==> src/rtl/redmule_x_buffer_pp.sv <==
// Ping-pong X-operand buffer: two tile banks, one loading while the other streams depth slices.
// Latency: first slice valid the cycle after the last row beat of a tile; one slice per out handshake.
// Backpressure: load_ready_o drops while the write bank is FULL; slices hold until out_ready_i.
//
// Ports:
//   clk_i, rst_ni              clock, asynchronous active-low reset
//   clear_i                    synchronous soft clear (banks emptied, pointers zeroed, data kept)
//   load_valid_i/load_ready_o  row beat handshake, x_buffer_i carries one tile row (DW bits)
//   cols_lftovr_i              valid elements per row (0 = TOT_DEPTH), sampled every beat
//   rows_lftovr_i, slots_i     rows per tile (0 = Width), slices to stream (0 = D), latched at first beat
//   out_valid_o/out_ready_i    slice handshake, x_buffer_o = [Width][Height][BITW] current slice
//   replay_i                   re-stream request on the final slice
//   empty_o, full_o            both banks EMPTY / both banks FULL
//
// Optional feature: define REDMULE_XBUF_REPLAY_EN to honour replay_i.
// FpFormat uses the fpnew_pkg::fp_format_e encoding (FP32=0, FP64=1, FP16=2, FP8=3, FP16ALT=4)
// so the block stays self-contained; Height/Width defaults match a 4x4 array.

module redmule_x_buffer_pp #(
   parameter int unsigned DW        = 256,
   parameter int unsigned FpFormat  = 2,
   parameter int unsigned Height    = 4,
   parameter int unsigned Width     = 4,
   localparam int unsigned BITW     = (FpFormat == 0) ? 32 :
                                      (FpFormat == 1) ? 64 :
                                      (FpFormat == 3) ? 8  : 16,
   localparam int unsigned D         = DW / (Height * BITW),
   localparam int unsigned TOT_DEPTH = Height * D,
   localparam int unsigned CW        = $clog2(TOT_DEPTH) + 1,
   localparam int unsigned RW        = $clog2(Width) + 1,
   localparam int unsigned SW        = $clog2(D) + 1
) (
   input  logic                                      clk_i,
   input  logic                                      rst_ni,
   input  logic                                      clear_i,
   input  logic                                      load_valid_i,
   output logic                                      load_ready_o,
   input  logic [DW-1:0]                             x_buffer_i,
   input  logic [CW-1:0]                             cols_lftovr_i,
   input  logic [RW-1:0]                             rows_lftovr_i,
   input  logic [SW-1:0]                             slots_i,
   output logic                                      out_valid_o,
   input  logic                                      out_ready_i,
   output logic [Width-1:0][Height-1:0][BITW-1:0]    x_buffer_o,
   input  logic                                      replay_i,
   output logic                                      empty_o,
   output logic                                      full_o
);

   localparam int unsigned WIW = (Width > 1) ? $clog2(Width) : 1;
   localparam int unsigned DIW = (D > 1) ? $clog2(D) : 1;

   typedef logic [Width-1:0][Height-1:0][BITW-1:0] slice_t;
   typedef slice_t [D-1:0] bank_t;
   typedef enum logic [1:0] {BANK_EMPTY, BANK_FILLING, BANK_FULL} bank_state_e;

   bank_t [1:0]    data_q, data_d;
   bank_state_e    state_q [2];
   bank_state_e    state_d [2];
   logic [RW-1:0]  rows_q [2];
   logic [RW-1:0]  rows_d [2];
   logic [SW-1:0]  slots_q [2];
   logic [SW-1:0]  slots_d [2];
   logic           wbank_q, wbank_d;
   logic           rbank_q, rbank_d;
   logic [WIW-1:0] w_idx_q, w_idx_d;
   logic [DIW-1:0] d_idx_q, d_idx_d;

   logic [RW-1:0]  rows_in, rows_eff;
   logic [SW-1:0]  slots_in;
   logic [CW-1:0]  depth;
   logic           load_fire, out_fire, last_row, last_slot;

   // Zero-encoded "full" counts decoded to their real values.
   assign rows_in  = (rows_lftovr_i == '0) ? RW'(Width) : rows_lftovr_i;
   assign slots_in = (slots_i == '0) ? SW'(D) : slots_i;
   assign depth    = (cols_lftovr_i == '0) ? CW'(TOT_DEPTH) : cols_lftovr_i;

   assign load_ready_o = (state_q[wbank_q] != BANK_FULL);
   assign out_valid_o  = (state_q[rbank_q] == BANK_FULL);
   assign load_fire    = load_valid_i & load_ready_o;
   assign out_fire     = out_valid_o & out_ready_i;

   // The first beat of a tile must use the incoming row count, it is not latched yet.
   assign rows_eff  = (state_q[wbank_q] == BANK_EMPTY) ? rows_in : rows_q[wbank_q];
   assign last_row  = ((RW'(w_idx_q) + RW'(1)) == rows_eff);
   assign last_slot = ((SW'(d_idx_q) + SW'(1)) == slots_q[rbank_q]);

   assign empty_o = (state_q[0] == BANK_EMPTY) & (state_q[1] == BANK_EMPTY);
   assign full_o  = (state_q[0] == BANK_FULL)  & (state_q[1] == BANK_FULL);

`ifndef REDMULE_XBUF_REPLAY_EN
   logic replay_unused;
   assign replay_unused = replay_i;
`endif

   always_comb begin
      data_d  = data_q;
      state_d = state_q;
      rows_d  = rows_q;
      slots_d = slots_q;
      wbank_d = wbank_q;
      rbank_d = rbank_q;
      w_idx_d = w_idx_q;
      d_idx_d = d_idx_q;
      if (clear_i) begin
         state_d[0] = BANK_EMPTY;
         state_d[1] = BANK_EMPTY;
         wbank_d    = 1'b0;
         rbank_d    = 1'b0;
         w_idx_d    = '0;
         d_idx_d    = '0;
      end else begin
         // A load and a release never target the same bank: the write bank
         // is not FULL while loading, the read bank is FULL while streaming.
         if (load_fire) begin
            for (int d = 0; d < int'(D); d++) begin
               for (int h = 0; h < int'(Height); h++) begin
                  if ((d * int'(Height) + h) < int'(depth)) begin
                     data_d[wbank_q][d][w_idx_q][h] =
                        x_buffer_i[(d * int'(Height) + h) * int'(BITW) +: BITW];
                  end else begin
                     data_d[wbank_q][d][w_idx_q][h] = '0;
                  end
               end
            end
            if (state_q[wbank_q] == BANK_EMPTY) begin
               rows_d[wbank_q]  = rows_in;
               slots_d[wbank_q] = slots_in;
               state_d[wbank_q] = BANK_FILLING;
            end
            if (last_row) begin
               state_d[wbank_q] = BANK_FULL;
               w_idx_d          = '0;
               wbank_d          = ~wbank_q;
            end else begin
               w_idx_d = w_idx_q + WIW'(1);
            end
         end
         if (out_fire) begin
            if (last_slot) begin
               d_idx_d = '0;
`ifdef REDMULE_XBUF_REPLAY_EN
               if (!replay_i) begin
                  state_d[rbank_q] = BANK_EMPTY;
                  rbank_d          = ~rbank_q;
               end
`else
               state_d[rbank_q] = BANK_EMPTY;
               rbank_d          = ~rbank_q;
`endif
            end else begin
               d_idx_d = d_idx_q + DIW'(1);
            end
         end
      end
   end

   always_ff @(posedge clk_i or negedge rst_ni) begin
      if (!rst_ni) begin
         data_q     <= '0;
         state_q[0] <= BANK_EMPTY;
         state_q[1] <= BANK_EMPTY;
         rows_q[0]  <= '0;
         rows_q[1]  <= '0;
         slots_q[0] <= '0;
         slots_q[1] <= '0;
         wbank_q    <= 1'b0;
         rbank_q    <= 1'b0;
         w_idx_q    <= '0;
         d_idx_q    <= '0;
      end else begin
         data_q  <= data_d;
         state_q <= state_d;
         rows_q  <= rows_d;
         slots_q <= slots_d;
         wbank_q <= wbank_d;
         rbank_q <= rbank_d;
         w_idx_q <= w_idx_d;
         d_idx_q <= d_idx_d;
      end
   end

   // Rows beyond the latched row count may hold a previous tile's data, so mask them.
   always_comb begin
      x_buffer_o = '0;
      if (out_valid_o) begin
         for (int w = 0; w < int'(Width); w++) begin
            if (w < int'(rows_q[rbank_q])) begin
               x_buffer_o[w] = data_q[rbank_q][d_idx_q][w];
            end
         end
      end
   end

endmodule

==> config.mk <==
export PLATFORM = asap7
export DESIGN_NAME = redmule_x_buffer_pp
export DESIGN_NICKNAME = d
export VERILOG_FILES = /design/src/rtl/redmule_x_buffer_pp.sv
export SDC_FILE = /design/constraint.sdc
export NUM_CORES = 2
export LEC_CHECK = 0
export BUFFER_PORTS_ARGS = -buffer_cell BUFx2_ASAP7_75t_R
export CAP_MARGIN = 25
export CORE_ASPECT_RATIO = 2
export CORE_MARGIN = 1
export CORE_UTILIZATION = 64
export CORNER = TC
export CTS_BUF_LIST = BUFx4_ASAP7_75t_R BUFx8_ASAP7_75t_R
export DETAILED_ROUTE_END_ITERATION = 6
export PLACE_DENSITY = 0.87
export REMOVE_ABC_BUFFERS = 1
export SETUP_SLACK_MARGIN = 30.0
export SLEW_MARGIN = 0
export SYNTH_ARGS = -nofsm -noshare
export SYNTH_HDL_FRONTEND = slang
export SYNTH_SLANG_ARGS = --single-unit
==> constraint.sdc <==
# times in ps, capacitances in fF
create_clock -name clk_i -period 1060 [get_ports clk_i]
set_input_delay 159 -clock clk_i [delete_from_list [all_inputs] [get_ports clk_i]]
set_output_delay 159 -clock clk_i [all_outputs]
set_load 2 [all_outputs]
==> results by group <==
Synthesis
  – Simple-gate share of the synthesized area: 21.18%
  – Yosys warns: 1
  – Sequential share of the synthesized area: between 40 and 50%
  – Most common cell in the netlist: AO21x1
  – Compound-Gate Fraction of Synth Area: 21.16%
  – Commonest cells in the synthesized netlist: AO21x1 (2277), DFFASRHQNx1 (2070), NOR2x1 (1505), INVx1 (1027), OA211x2 (1009)
  – Share of the synthesized area in the top cell type: 49.48%
  – Post-synthesis average cell area: 0.1407 um^2
  – Prevailing post-synth register cell: DFFASRHQNx1
  – Main combinational cell family by area after synthesis: simple AND/OR/NAND/NOR gates
  – Largest area contributor in the synthesized netlist: DFFASRHQNx1
  – Xor/xnor share of the synthesized area: 0.06068%
  – Post-synthesis adder-cell area fraction: 0%
  – Post-Synthesis Cells: 11270
  – Number of synthesized register bits: 2070
  – Cell Area, Synth: 0.001586 mm^2
  – Library cells used by synthesis: 42
  – Area contributors post-synth: DFFASRHQNx1 (49%), AO21x1 (13%), NOR2x1 (8.3%)
  – FFs w/ async S/R, synth: 100.0%

Layout
  – Design Area, Final: about 0.0017 mm^2
  – Share of cells above drive strength 1: 21.51%
  – Final core utilization: between 70% and 80%
  – Nets: between 10000 and 15000
  – Final std cells w/o fill: around 14000
  – N_diodes: 0
  – Area grow syn2layout: 9.262%

Worst setup path
  – CP Max Fanout: 114
  – Depth of the most critical reg-to-reg path: 7
  – CP Capture Type: output pin
  – Arr. time, crit path: slightly above 700 ps
  – Reg2reg end: data_q[1222]$_DFFE_PN0P_
  – Worst Path Required: 901 ps
  – Reg2Reg Setup Slack: 349 ps
  – CP Launch Type: flop
  – Setup CP Type: reg2out
  – Worst r2r src: wbank_q$_DFFE_PN0P_

Clocking
  – Clk Latency, worst-skew pair: 135 ps
  – # H-tree levels: 4
  – CTS Buf Count: 216
  – Sink Count: about 2100
  – Clock root cell: BUFx8
  – CTS resizes: 0
  – Hold buffers post-CTS: 0
  – Post CTS Setup Buffer Count: 0
  – Worst-path clk slew: between 15 and 20 ps
  – CTS tree: built
  – Clock tree buffer depth: 4

Route
  – DR DRC count: 0
  – Drt first pass iters: 7
  – Routed Antenna Nets: 0
  – Vias: roughly 120k
  – Avg WL per Cell: 2.921 um
  – 1st-iter DRT viols: 3663
  – Avg Vias per Cell: a little over 8
  – WL final: 41370 um

Floorplanning
  – Die Span Y: 72.40 um
  – Row cnt: 260
  – Num ports: 533
  – Die ar.: 0.002693 mm^2
  – Initial Util: 64.27%
  – Die width: ~37 um
  – Core ar.: 0.002468 mm^2

Placement
  – Post-detail-place hpwl: around 25000 um
  – Area post-placement: between 0.0015 and 0.002 mm^2
  – IO buf count: ~530
  – GPL Wtd Cong: between 0.5 and 0.6
  – Dpl cells: about 14000

Global route
  – GRT Util Overall: 17.88%
  – Largest net degree at the start of global routing: 139
  – Vias in the first global route: 105500
  – First-pass GRT wire length: 61180 um
  – GRT Residual Overflow: 0

STA
  – Fmax: 1.130 GHz
  – Worst slew margin: -12.85%
  – Max-slew violations: 111
  – Setup TNS: 0 ps
  – Final hold viol count: 0
  – Min cycle time layout: 884.7 ps
  – Unrepaired setup endpoints after global routing: no
  – Final setup fails: 0
  – Slew @ Worst Pin: 361.1 ps
  – Hold slack: 28.78 ps
  – Fin crit share: 83.46%
  – Skew final: around 11 ps

Power
  – Pwr dens: 5131 mW/mm^2
  – P_leak: approximately 1300 nW
  – P_int: 0.006029 W
  – Logic pwr share: between 30% and 40%
  – Switching power: 0.002861 W
  – Clock share of power: between 20% and 30%
  – Max rail drop VDD: 1.728 mV
  – Seq pwr share: 44.3%
  – Switch share: 32.18%

Outcome
  – Status: finished, violations left
  – Failing checks: slew limit

Run
  – Max Cap Viol: 0

Worst hold path
  – Hold Path Class: in2async
==> power by group through the flow <==
stage | combinational [W] | clock [W] | sequential [W]
global route | 0.00324 | 0.00190 | 0.00398
detailed placement | 0.00304 | 0 | 0.00398
finish | 0.00312 | 0.00183 | 0.00394
floorplan | 0.00314 | 0 | 0.00397
CTS | 0.00307 | 0.00182 | 0.00393
global placement | 0.00298 | 0 | 0.00395
==> state kept, by name (all words and copies together), names as in the netlist <==
| name | cells |
|---|---|
| slots_q | 6 |
| w_idx_q | 2 |
| d_idx_q | 2 |
| rbank_q | 1 |
| rows_q | 6 |
| wbank_q | 1 |
| state_q | 4 |
| data_q | 2048 |
==> layout by cell type (no fill, tap or decap), types with 3 or more instances in the layout <==
| master | synthesis | routed |
|---|---|---|
| BUFx8 | 0 | 282 |
| OR2x2 | 7 | 7 |
| NOR2x1 | 1505 | 1505 |
| AOI21x1 | 9 | 9 |
| OA211x2 | 1009 | 1009 |
| AO21x1 | 2277 | 2277 |
| TIEHIx1 | 1 | 2070 |
| NAND2x1 | 913 | 913 |
| INVx1 | 1027 | 1025 |
| BUFx10 | 0 | 16 |
| XNOR2x2 | 4 | 4 |
| BUFx6f | 55 | 56 |
| BUFx24 | 0 | 8 |
| OA21x2 | 23 | 23 |
| DFFASRHQNx1 | 2070 | 2070 |
| OAI22x1 | 80 | 80 |
| AND3x1 | 273 | 271 |
| AND2x4 | 17 | 17 |
| AND3x2 | 1 | 3 |
| AND2x2 | 727 | 727 |
| OR3x2 | 3 | 3 |
| BUFx3 | 72 | 97 |
| INVx2 | 2 | 23 |
| BUFx4 | 0 | 75 |
| OR4x1 | 15 | 15 |
| BUFx2 | 705 | 530 |
| AO21x2 | 9 | 9 |
| AO32x1 | 11 | 11 |
| OAI21x1 | 5 | 5 |
| OR3x1 | 343 | 343 |
| INVx4 | 0 | 3 |
| INVx6 | 0 | 3 |
==> logic make-up after synthesis <==
kind of cell	Yosys count
AND/OR/NAND/NOR	3817
AO/OA/AOI/OAI	3428
flip-flops	2070
buffers and inverters	1949
XOR/XNOR	6
other	1
==> metal layers <==
metal | global-route usage (%) | vias to the layer above | wire length, um
M1 | - | 39320 | -
M2 | 38.70 | 62700 | 10430
M3 | 39.61 | 11960 | 21870
M4 | 5.586 | 1052 | 7746
M5 | 3.640 | 26 | 1286
M6 | 0 | 0 | 31
M7 | 0.01215 | - | 0
==> metrics by stage <==
step           setup slack [ps]  total power (W)
2_1_floorplan             -7140         0.007113
5_1_grt                   161.5         0.009113
3_3_place_gp              340.5         0.006928
4_1_cts                   169.8         0.008823
3_5_place_dp              333.9         0.007026
6_report                  175.3         0.008892
==> cell type report <==
type                            instances  area (um^2)
Sequential cell                      2070        784.7
Fill cell                           11650        735.0
Multi-Input combinational cell       7251        672.5
Tie cell                             2070        90.54
Timing Repair Buffer                  708        62.23
Clock buffer                          356        56.82
Inverter                             1029        45.21
Tap cell                              651        18.98
Clock inverter                         28        1.866
==> worst max-delay path: stages (launching register included) <==
cell	delay, ps
DFFASRHQNx1	86
INVx8	49
AND2x2	43
AO32x1	41
NOR2x2	41
AND2x2	79
BUFx6f	54
OA211x2	92
BUFx2	27
==> how the worst max path moves through the flow <==
stage | from | end | slack (ps) | cells after the start
floorplan | rbank_q$_DFFE_PN0P_ | x_buffer_o[192] | -7140 | 5
global placement | rbank_q$_DFFE_PN0P_ | x_buffer_o[143] | 340 | 8
detailed placement | rbank_q$_DFFE_PN0P_ | x_buffer_o[143] | 334 | 8
CTS | rbank_q$_DFFE_PN0P_ | x_buffer_o[143] | 170 | 8
global route | rbank_q$_DFFE_PN0P_ | x_buffer_o[129] | 161 | 8
finish | rbank_q$_DFFE_PN0P_ | x_buffer_o[135] | 175 | 8
Power figures use the tool's default switching activity.
